`config.mk`:
```
export PLATFORM = asap7
export DESIGN_NAME = keypad_scanner
export DESIGN_NICKNAME = d
export VERILOG_FILES = /design/src/rtl/keypad_scanner.sv
export SDC_FILE = /design/constraint.sdc
export NUM_CORES = 1
export LEC_CHECK = 0
export BUFFER_PORTS_ARGS = -buffer_cell BUFx2_ASAP7_75t_R
export CAP_MARGIN = 20
export CORE_MARGIN = 3
export CORE_UTILIZATION = 35
export CORNER = BC
export CTS_BUF_LIST = BUFx8_ASAP7_75t_R
export CTS_CLUSTER_SIZE = 10
export DETAILED_ROUTE_END_ITERATION = 12
export PLACE_DENSITY = 0.48
export SLEW_MARGIN = 20
export SYNTH_ARGS = -nofsm -noshare
export SYNTH_HDL_FRONTEND = slang
export SYNTH_SLANG_ARGS = --single-unit
```
`constraint.sdc`:
```
# times in ps, capacitances in fF
create_clock -name clk -period 620 [get_ports clk]
set_input_delay 0 -clock clk [delete_from_list [all_inputs] [get_ports clk]]
set_output_delay 0 -clock clk [all_outputs]
set_load 1 [all_outputs]
```
`src/rtl/keypad_scanner.sv`:
```
// rtl/keypad_scanner.sv - 4x3 keypad row scanner with frame debounce and single-key press detection
module keypad_scanner #(
  parameter int SCAN_DIV   = 1000000,
  parameter int DEB_FRAMES = 3
) (
  input  logic       clk,
  input  logic       init_n,
  input  logic [2:0] col,
  output logic [3:0] row,
  output logic [3:0] key_code,
  output logic       key_valid,
  output logic       key_down,
  output logic       key_multi
);

  typedef enum logic [1:0] {
    IDLE   = 2'd0,
    SINGLE = 2'd1,
    MULTI  = 2'd2
  } key_class_t;

  localparam logic [31:0] DIV_MAX = 32'(SCAN_DIV - 1);
  localparam logic [3:0]  CNT_MAX = 4'(DEB_FRAMES - 1);

  logic [2:0]  col_meta;
  logic [2:0]  col_sync;
  logic [31:0] div;
  logic [1:0]  row_idx;
  logic [11:0] frame;
  logic [11:0] cand;
  logic [11:0] stable;
  logic [3:0]  cnt;
  key_class_t  state;

  logic        tick;
  logic [11:0] frame_next;
  logic [11:0] cand_next;
  logic [3:0]  cnt_next;
  key_class_t  stable_class;
  logic [3:0]  stable_code;

  assign tick = (div == DIV_MAX);

  always_comb begin
    frame_next = frame;
    case (row_idx)
      2'd0:    frame_next[2:0]  = col_sync;
      2'd1:    frame_next[5:3]  = col_sync;
      2'd2:    frame_next[8:6]  = col_sync;
      default: frame_next[11:9] = col_sync;
    endcase
  end

  // Only consumed on the tick that closes a frame (row index 3).
  always_comb begin
    cand_next = cand;
    cnt_next  = cnt;
    if (frame_next == cand) begin
      if (cnt != CNT_MAX) cnt_next = cnt + 4'd1;
    end else begin
      cand_next = frame_next;
      cnt_next  = 4'd0;
    end
  end

  always_comb begin
    if (stable == 12'd0)
      stable_class = IDLE;
    else if ((stable & (stable - 12'd1)) == 12'd0)
      stable_class = SINGLE;
    else
      stable_class = MULTI;
  end

  // Bit index is row*3+col; rows 0-2 hold digits 1-9, row 3 holds *, 0, #.
  always_comb begin
    stable_code = 4'h0;
    for (int i = 0; i < 12; i++) begin
      if (stable[i]) begin
        if (i < 9)        stable_code = 4'(i + 1);
        else if (i == 9)  stable_code = 4'hA;
        else if (i == 10) stable_code = 4'h0;
        else              stable_code = 4'hB;
      end
    end
  end

  always_ff @(posedge clk or negedge init_n) begin
    if (!init_n) begin
      col_meta  <= 3'd0;
      col_sync  <= 3'd0;
      div       <= 32'd0;
      row_idx   <= 2'd0;
      row       <= 4'b0001;
      frame     <= 12'd0;
      cand      <= 12'd0;
      stable    <= 12'd0;
      cnt       <= 4'd0;
      state     <= IDLE;
      key_code  <= 4'h0;
      key_valid <= 1'b0;
      key_down  <= 1'b0;
      key_multi <= 1'b0;
    end else begin
      col_meta <= col;
      col_sync <= col_meta;
      div      <= tick ? 32'd0 : div + 32'd1;
      if (tick) begin
        frame   <= frame_next;
        row_idx <= row_idx + 2'd1;
        row     <= {row[2:0], row[3]};
        if (row_idx == 2'd3) begin
          cand <= cand_next;
          cnt  <= cnt_next;
          if (cnt_next == CNT_MAX) stable <= cand_next;
        end
      end
      // state trails stable_class by one cycle, so IDLE->SINGLE is seen exactly once.
      state     <= stable_class;
      key_valid <= (stable_class == SINGLE) && (state == IDLE);
      if ((stable_class == SINGLE) && (state == IDLE)) key_code <= stable_code;
      key_down  <= (stable_class == SINGLE);
      key_multi <= (stable_class == MULTI);
    end
  end

endmodule

```
Word level (Yosys, flattened, before mapping) --
Cells that the tools add are included.
Word-level totals: input port bits 5, bits in registers 93
Cells by class: reductions and logical operators 8, equal/unequal tests 9, bitwise operators 1, add/subtract/negate cells 4, multiplexer cells 22
Operator list (number):
- 4-bit 2-to-1 mux | 13
- 32-bit by 1-bit adder with 32-bit output (second input constant) | 1
- 32-bit by 20-bit == test with 1-bit output (second input constant) | 1
- 32-bit 2-to-1 mux | 1
- 12-bit zero test | 2
- 12-bit bitwise AND | 1
- 12-bit == test | 1
- 12-bit 2-to-1 mux | 1
- 3-bit 2-to-1 mux | 4
- 12-bit by 1-bit subtractor with 12-bit output (second input constant) | 1
- 2-bit == test (second input constant) | 3
- 4-bit by 1-bit adder with 4-bit output (second input constant) | 1
- 2-bit by 1-bit == test with 1-bit output (second input constant) | 2
- 4-bit by 2-bit == test with 1-bit output (second input constant) | 1
- 2-bit zero test | 2
- 2-bit 2-to-1 mux | 2
- 4-bit by 2-bit != test with 1-bit output (second input constant) | 1
- 3-bit AND reduction | 1
- 3-bit OR reduction | 1
- 2-bit by 1-bit adder with 2-bit output (second input constant) | 1
- 2-bit AND reduction | 1
- 1-bit logical AND | 1
- 1-bit 2-to-1 mux | 1

Depth between registers and ports, before layout --
Gate-level depths: netlist of run 1.
depth after elaboration 12, mapped depth 11

Least setup slack after synthesis of run 1 --
No wires, ideal clock.
path kind register to register, from register div[0], to register div[31], cell stages (with the launch flop) 10, setup slack 289.6 ps, setup time 14.7 ps, period minus slack after synthesis 330.4 ps, arrival time 315.7 ps, data required time 605.3 ps, cell sequence DFFASRHQNx1 > OR5x1 > BUFx3 > OR5x1 > OR4x1 > BUFx3 > OR4x2 > OR4x1 > OR3x1 > XOR2x2
On the way: word-level cells in the longest chain between the ends 2, elaborated cells between the ends (all ways) 3, those cells by class add/sub: 1; eq/ne: 1; mux: 1
RTL lines:
- from (decl) | line 27 | logic [31:0] div;
- from (signal assigned) | line 107 | div <= tick ? 32'd0 : div + 32'd1;
- 32-bit by 1-bit adder with 32-bit output or 32-bit by 20-bit == test with 1-bit output (tied branches) | line 107, 42
- 32-bit 2-to-1 mux * | line 107
Every way passes the cells marked *; elsewhere a longest branch is shown, timed or not. A chain may end at the register's enable or synchronous reset.

Worst setup path in the final report of run 1 --
from register row_idx[1], to register stable[8]
On the way: word-level cells in the longest chain between the ends 7, elaborated cells between the ends (all ways) 14, those cells by class eq/ne: 5; mux: 6; reduce/logical: 3
RTL lines:
- from (decl) | line 28 | logic [1:0] row_idx;
- from (signal assigned) | line 110 | row_idx <= row_idx + 2'd1;
- 2-bit == test, or another cell as far along | line 46 | case (row_idx)
- 3-bit OR reduction (no line)
- 3-bit 2-to-1 mux | line 46
- 12-bit == test | line 58 | if (frame_next == cand) begin
- 4-bit 2-to-1 mux | line 58
- 4-bit by 2-bit == test with 1-bit output | line 115 | if (cnt_next == CNT_MAX) stable <= cand_next;
- 3-bit AND reduction (no line)
- to (signal assigned) | line 115
- to (decl) | line 31 | logic [11:0] stable;
Parallel ways exist; a longest one is shown, timed or not.

==> results of run 1 <==
==> registers in the layout (all words and copies together), names as in the netlist <==
name and cells:
col_meta 3, stable 12, cand 12, key_valid 1, cnt 4, div 32, key_code 4, row_idx 2
state 1, row 4, key_multi 1, col_sync 3, frame 12
==> placed cells by master, fill, tap and decap left out, types with 16 or more instances in the layout <==
master and instances:
AND2x2 20, DFFASRHQNx1 91, AO21x1 21, XOR2x2 21, NAND2x1 52, OAI21x1 16, TIEHIx1 91, OA21x2 61
AND3x1 26, BUFx2 32, INVx1 50, AND4x1 17, OR4x1 20
==> per-layer routing <==
layer,vias to the layer above,part of all wire (%)
M7,-,0
M5,0,2.4
M1,1849,-
M3,162,51
M2,2789,42
M6,0,0
M4,40,4.4
==> critical path, cell delays in order (launching register included) <==
cell and delay (ps):
DFFASRHQNx1 88, INVx1 47, OA211x2 36, OR4x1 27
OR5x1 27, OR5x1 88, NAND2x1 23, OA21x2 18
==> path summary, 6_finish.rpt <==
kind                                    endpoint  slack [ps]  cells past startpoint
setup / recovery           stable[8]$_DFFE_PN0P_         243                      7
hold / removal                cnt[3]$_DFFE_PN0P_        -0.7                      4
setup reg to reg           stable[8]$_DFFE_PN0P_         243                      7
hold reg to reg            col_sync[2]$_DFF_PN0_          29                      1
max in group asynchronous     row[0]$_DFFE_PN1P_         552                      4
min in group clk           col_meta[2]$_DFF_PN0_           4                      5
==> kinds of logic (layout without fill, tap and decap cells) <==
| group | count (synthesis) | count (layout) | share of synthesized area, % |
|---|---|---|---|
| AND/OR/NAND/NOR | 189 | 189 | 24.5 |
| AO/OA/AOI/OAI | 118 | 118 | 16.9 |
| adder cells (fa/ha/maj) | 1 | 1 | 0.181 |
| flip-flops | 91 | 91 | 47.6 |
| buffers and inverters | 71 | 99 | 5.17 |
| XOR/XNOR | 25 | 25 | 5.53 |
| other | 1 | 91 | 0.0604 |
==> power by group through the flow <==
stage	clock (mW)	sequential [mW]	combinational [mW]
finish	0.171	0.127	0.0165
global route	0.182	0.126	0.0178
CTS	0.175	0.127	0.0165
detailed placement	0	0.130	0.0142
global placement	0	0.130	0.0141
floorplan	0	0.130	0.00843
==> final cells by class <==
| class | count | area share [%] |
|---|---|---|
| tie | 91 | 4.80 |
| clock inverter | 6 | 1.04 |
| sequential | 91 | 41.6 |
| timing repair buffer | 33 | 2.92 |
| clock buffer | 10 | 2.11 |
| inverter | 50 | 2.64 |
| multi-input combinational | 333 | 41.2 |
| tap | 104 | 3.66 |
==> stage by stage <==
stage | util, % | hold WS [ps] | area (um2) | total power, mW
after floorplan | - | -25.8 | 76.4 | 0.138
after global placement | 39.2 | 1.21 | 79.1 | 0.144
after detailed placement | 39.2 | 1.21 | 79.1 | 0.144
after CTS | 41.1 | 0.611 | 82.9 | 0.318
after global routing | 41.1 | 2.39 | 82.9 | 0.326
final | 41.1 | -0.732 | 82.9 | 0.314
==> repair_timing <==
action	4_1_cts	5_1_grt
setup endpoints to repair	0	0
hold buffers	17	0
hold endpoints to repair	36	0
==> results.toml, run 1 <==
[run_status]
run_status = "complete, but fails checks"
violations = "hold timing"

[timing]
period_share_pct = 60.8
setup_viol = 0
hold_viol_final = 2
fmax_ghz = 2.65
layout_setup_ws_ps = 243
finalClockSkew_ps = 3.50
maxSlewViolCount = 0
rsz0062_at_grt = "false"
hold_ws_ps = -0.732
tns_ps = 0
relSlewSlack_pct = 41.6
tightest_slew_ps = 187
final.min_clock_period_ps = 377

[yosys]
netlist.area_leader.share_pct = 47.6
ys_seq_area_share_pct = 47.6
synth_area_per_cell_um2 = 0.146
ys_seq_elements = 91
ys_top_cells_by_area = "DFFASRHQNx1, OA21x2, NAND2x1"
synth_top_cell_by_area = "DFFASRHQNx1"
synth_cells = 496
synth_most_common_cell = "DFFASRHQNx1"
synth.distinct_cells = 28
synth-async-reset-ratio_pct = 100
netlist_area_um2 = 72.5
synth_top_flop_cell = "DFFASRHQNx1"
synthTopCellsByCount = "DFFASRHQNx1, OA21x2, NAND2x1, INVx1, AND3x1"
ys_warn_count = 1

[pwr]
vdd.ir_drop.worst_v = 0.00122
powerDensity_nw_per_um2 = 3790
combPwrFrac_pct = 5.2
swShare_pct = 32.8
p_int_mw = 0.211
p_sw_mw = 0.103
power.leakage_nw = 43.6
pwr-share-seq_pct = 40.3
p_clk_share_pct = 54.5

[placement]
post-place-ws_ps = 251
io_buffers = 15
place_hpwl_um = 989
gp_congestion = 0.519
dp_cells = 685

[worst_setup_path]
crit_type = "reg -> reg"
start_kind = "register"
endpoint_kind = "register"
critPathLaunch = "row_idx[1]$_DFFE_PN0P_"
cp.required_ps = 648
rr_startpoint = "row_idx[1]$_DFFE_PN0P_"
path_max_fanout = 24
worstPathArrival_ps = 405

[clock_network]
clock_path_buffers = 2
post_cts_resized = 0
cts.sinks = 91
root_buffer = "BUFx8"
insertion_delay_ps = 43
cts-htree-levels = 3
tritoncts.num_buffers = 9
clkTransAtPathRegs_ps = 16
cts_tree = "built"
cts_setup_buffers = 0

[floorplanning]
die_area_um2 = 416
pin_count = 16
die_h_um = 20.4
rows = 52
coreArea_um2 = 202
start_util_pct = 35.9
die_x_um = 20.4

[cells_and_area]
multi_input_area_um2 = 34.2
finalNonFillerCells = 718
area_growth_pct = 14.4
final.fill_count = 1075
finalNetCount = 614
insertedDiodeCount = 0
regArea_um2 = 34.5
drive_gt1_share_pct = 29.5

[flow_run]
cap_violations = 0

[route]
via_per_inst = 6.74
drt_wl_total_um = 1380
first_pass_iters = 3
m4_length_um = 61
wl_m3_um = 707
vias = 4840
antenna_left = 0
drt-initial-drc-count = 149
wl_m2_um = 572
drc = 0
wl_per_cell_um = 1.92

[worst_hold_path]
hold_class = "in -> async"

[global_route]
grt_util_m3_pct = 8.43
grt_pass1_vias = 4305
grt_overflow = 0
grt.total_usage_pct = 4.11
grt.m2_usage_pct = 9.27
grt_max_degree = 59
grt_pass1_wl_um = 2230
m4_usage_pct = 0.986
grt.busiest_layer = "M2"
No activity file was read; power rests on OpenSTA's default activity.
==> inputs of run 2 (changes only) <==
Settings changed: PLACE_DENSITY 0.48 to 0.5.
Clock period 620 ps to 321 ps, I/O delays scaled along.
==> run 2 against run 1 <==
The run still ends with hold timing unresolved. Power is 88% higher. Combinational power grew 98%. Register-to-register slack lost 220 ps. Sequential share of layout area down 0.26 points. Final cell count is 1.3% higher. Die area unchanged. Utilization up 0.26 points. Critical endpoint is now div[31]$_DFF_PN0_.
==> results.toml, run 2 (synthesized netlist as in run 1, its figures left out) <==
[flow_run]
cap_violations = 0

[placement]
gp_congestion = 0.519
place_area_um2 = 80.1
place_hpwl_um = 1030
io_buffers = 15

[cells_and_area]
finalNetCount = 623
drive_gt1_share_pct = 30.3
largest_reg_flops = 32
area_growth_pct = 15.1
design_area_um2 = 83.4
top_register = "div"
final.fill_count = 1049
insertedDiodeCount = 0
final_cell_mix = "DFFASRHQNx1, TIEHIx1, OA21x2, NAND2x1, INVx1"

[clock_network]
clock_path_buffers = 2
cts_setup_buffers = 0
clkTransAtPathRegs_ps = 13
post_cts_resized = 0
cts_tree = "built"
insertion_delay_ps = 43
ctsHoldBuffers = 15
cts-htree-levels = 3
tritoncts.num_buffers = 9
root_buffer = "BUFx8"
cts.sinks = 91

[run_status]
run_status = "complete, but fails checks"
violations = "hold timing"

[timing]
tns_ps = 0
hold_ws_ps = -0.0628
relSlewSlack_pct = 64.8
rsz0062_at_grt = "false"
final.min_clock_period_ps = 302
period_share_pct = 94.1
maxSlewViolCount = 0
fmax_ghz = 3.31
finalClockSkew_ps = 3.45
tightest_slew_ps = 113
hold_viol_final = 1
setup_viol = 0

[floorplanning]
die_area_um2 = 416
coreArea_um2 = 202
rows = 52
die_x_um = 20.4
start_util_pct = 35.9
die_h_um = 20.4
pin_count = 16

[worst_setup_path]
endpoint_kind = "register"
rr_startpoint = "div[1]$_DFF_PN0_"
path_max_fanout = 6
worstPathArrival_ps = 331
cp.required_ps = 350
start_kind = "register"
critPathLaunch = "div[1]$_DFF_PN0_"
crit_type = "reg -> reg"

[global_route]
grt_pass1_wl_um = 2280
grt_pass1_vias = 4484
grt_max_degree = 38
grt_overflow = 0
grt.total_usage_pct = 4.17

[pwr]
p_total_mw = 0.590
vdd.ir_drop.worst_v = 0.00240
power.leakage_nw = 45.0
powerDensity_nw_per_um2 = 7070

[route]
drt_wl_total_um = 1410
vias = 4889
drc = 0
antenna_left = 0
wl_per_cell_um = 1.93
drt-initial-drc-count = 125
via_per_inst = 6.72
first_pass_iters = 4

[worst_hold_path]
hold_class = "in -> async"
==> run 2: power breakdown <==
| part | internal (mW) | switching [mW] | total, mW |
|---|---|---|---|
| combinational | 0.00846 | 0.0242 | 0.0327 |
| sequential | 0.243 | 0.00132 | 0.244 |
| clock | 0.161 | 0.152 | 0.313 |
==> run 2: metal layers <==
layer  up-vias  GRT usage [%]  wire [um]
M7           -              0          0
M6           0              0          0
M5           0           1.10         30
M4          28           1.03         65
M3         157           8.58        717
M2        2837           9.44        592
M1        1867              -          -
==> run 2: metrics by stage <==
stage | hold WS, ps | utilization [%] | setup WS [ps] | instances
after global routing | 0.966 | 41.4 | 11.9 | 727
after global placement | 1.24 | 39.7 | 23.1 | 696
final | -0.0628 | 41.4 | 18.9 | 727
after detailed placement | 1.30 | 39.7 | 21.0 | 696
after CTS | 1.31 | 41.4 | 18.5 | 727
after floorplan | -25.8 | - | -5.96 | 586
==> run 2: worst paths after layout <==
| path | to | slack, ps | cells after the start |
|---|---|---|---|
| worst max register to register | div[31]$_DFF_PN0_ | 19 | 7 |
| min in group clk | col_meta[0]$_DFF_PN0_ | 3 | 5 |
| worst max-delay path | div[31]$_DFF_PN0_ | 19 | 7 |
| worst min-delay path | cand[10]$_DFFE_PN0P_ | -0.06 | 4 |
| max in group asynchronous | row[0]$_DFFE_PN1P_ | 282 | 4 |
| worst min register to register | col_sync[1]$_DFF_PN0_ | 31 | 1 |
==> run 2: final cells by class <==
| type | instances | area [um2] | area share, % |
|---|---|---|---|
| timing repair buffer | 42 | 3.30 | 3.95 |
| tap | 104 | 3.03 | 3.63 |
| clock buffer | 11 | 1.92 | 2.31 |
| tie | 91 | 3.98 | 4.77 |
| sequential | 91 | 34.5 | 41.3 |
| multi-input combinational | 333 | 34.2 | 41.0 |
| clock inverter | 5 | 0.335 | 0.402 |
| inverter | 50 | 2.19 | 2.62 |
==> run 2: worst max-delay path, cell delays in order, from the launching register on <==
cell and delay [ps]:
DFFASRHQNx1 52, OR5x1 39, OR5x1 37, OR4x1 31
OR4x2 42, OR4x1 35, OR3x1 26, XOR2x2 25
==> inputs of run 3 (changes only) <==
Settings changed: HOLD_SLACK_MARGIN set to 12.0.
==> run 3 against run 2 <==
The flow now finishes without violations. Critical path depth unchanged. Hold slack improved by 11 ps. Sequential share of layout area decreased by 0.14 points. Register-to-register slack about the same. Cell area increased by 0.35%. Worst setup slack got worse by 0.41 ps. Fmax decreased by 0.14%. Final cell count increased by 0.55%. Non-clock buffer count increased by 4. Power increased by 0.12%. Clock skew about the same. First-iteration DRC count decreased by 14%. Critical path type unchanged. Highest routed layer unchanged.
==> results.toml, run 3 (synthesized netlist as in run 1, its figures left out) <==
[floorplanning]
die_area_um2 = 416
die_h_um = 20.4
die_x_um = 20.4
start_util_pct = 35.9
rows = 52
pin_count = 16
coreArea_um2 = 202

[cells_and_area]
top_register = "div"
drive_gt1_share_pct = 30.8
regArea_um2 = 34.5
final_core_util_pct = 41.5
final_cell_mix = "DFFASRHQNx1, TIEHIx1, OA21x2, NAND2x1, INVx1"
final.fill_count = 1054
finalNetCount = 627
largest_reg_flops = 32
insertedDiodeCount = 0
finalNonFillerCells = 731
multi_input_area_um2 = 34.2
area_growth_pct = 15.5

[route]
wl_m3_um = 721
antenna_left = 0
drt_wl_total_um = 1410
first_pass_iters = 3
drt-initial-drc-count = 108
drc = 0
wl_per_cell_um = 1.92
wl_m2_um = 593
via_per_inst = 6.69
m4_length_um = 61
vias = 4891

[clock_network]
cts.sinks = 91
insertion_delay_ps = 43
cts_tree = "built"
cts_setup_buffers = 0
ctsHoldBuffers = 19
tritoncts.num_buffers = 9
post_cts_resized = 0
cts-htree-levels = 3
clock_path_buffers = 2
root_buffer = "BUFx8"
clkTransAtPathRegs_ps = 13

[pwr]
powerDensity_nw_per_um2 = 7050
power.leakage_nw = 45.2
vdd.ir_drop.worst_v = 0.00240

[placement]
io_buffers = 15
place_hpwl_um = 1030
post-place-ws_ps = 21.0
dp_cells = 696
gp_congestion = 0.519

[worst_setup_path]
start_kind = "register"
cp.required_ps = 349
crit_type = "reg -> reg"
endpoint_kind = "register"
path_max_fanout = 6
worstPathArrival_ps = 331

[global_route]
grt.total_usage_pct = 4.17
grt_pass1_wl_um = 2280
grt_pass1_vias = 4488
grt_overflow = 0
grt_max_degree = 38

[timing]
setup_viol = 0
period_share_pct = 94.2
hold_ws_ps = 10.7
finalClockSkew_ps = 3.47
relSlewSlack_pct = 64.7
fmax_ghz = 3.31
final.min_clock_period_ps = 303
maxSlewViolCount = 0
rsz0062_at_grt = "false"
layout_setup_ws_ps = 18.5
tightest_slew_ps = 113
hold_viol_final = 0

[worst_hold_path]
hold_class = "in -> async"

[flow_run]
cap_violations = 0

[run_status]
run_status = "completed"
[run 3: final timing paths]
path,slack (ps),end,cells past startpoint,from
setup / recovery,18,div[31]$_DFF_PN0_,7,div[1]$_DFF_PN0_
hold / removal,11,cand[10]$_DFFE_PN0P_,5,init_n
setup reg to reg,18,div[31]$_DFF_PN0_,7,div[1]$_DFF_PN0_
hold reg to reg,31,col_sync[1]$_DFF_PN0_,1,col_meta[1]$_DFF_PN0_
max in group asynchronous,271,row[0]$_DFFE_PN1P_,5,init_n
min in group clk,15,col_meta[0]$_DFF_PN0_,6,col[0]
[run 3: area by class of cell]
type                    instances  area share (%)
flip-flops and latches         91            41.2
tie cells                      91            4.75
inverters                      50            2.61
multi-input cells             333            40.8
well taps                     104            3.62
clock inverters                 5           0.400
repair buffers                 46            4.28
clock buffers                  11            2.30
[run 3: metrics by stage]
step	power (mW)	TNS [ps]	cell area [um2]
after floorplan	0.267	-5.96	76.4
after global placement	0.279	0	80.1
after detailed placement	0.279	0	80.1
after CTS	0.599	0	83.7
after global routing	0.616	0	83.7
final	0.591	0	83.7
[run 3: worst max-delay path: stages (launching register included)]
cell and delay [ps]:
DFFASRHQNx1 52, OR5x1 39, OR5x1 37, OR4x1 31, OR4x2 42, OR4x1 35
OR3x1 26, XOR2x2 25
[run 3: where the power goes]
| part | switching, mW | leakage, nW | internal [mW] | total (mW) |
|---|---|---|---|---|
| clock network | 0.152 | 1.89 | 0.161 | 0.313 |
| logic | 0.0244 | 34.0 | 0.00927 | 0.0337 |
| registers | 0.00131 | 9.25 | 0.243 | 0.244 |
[run 3: layer usage]
| layer | up-vias | part of all wire, % | track usage [%] |
|---|---|---|---|
| M7 | - | 0 | 0 |
| M6 | 0 | 0 | 0 |
| M5 | 0 | 2.1 | 1.10 |
| M4 | 27 | 4.3 | 1.03 |
| M3 | 155 | 51 | 8.60 |
| M2 | 2834 | 42 | 9.45 |
| M1 | 1875 | - | - |
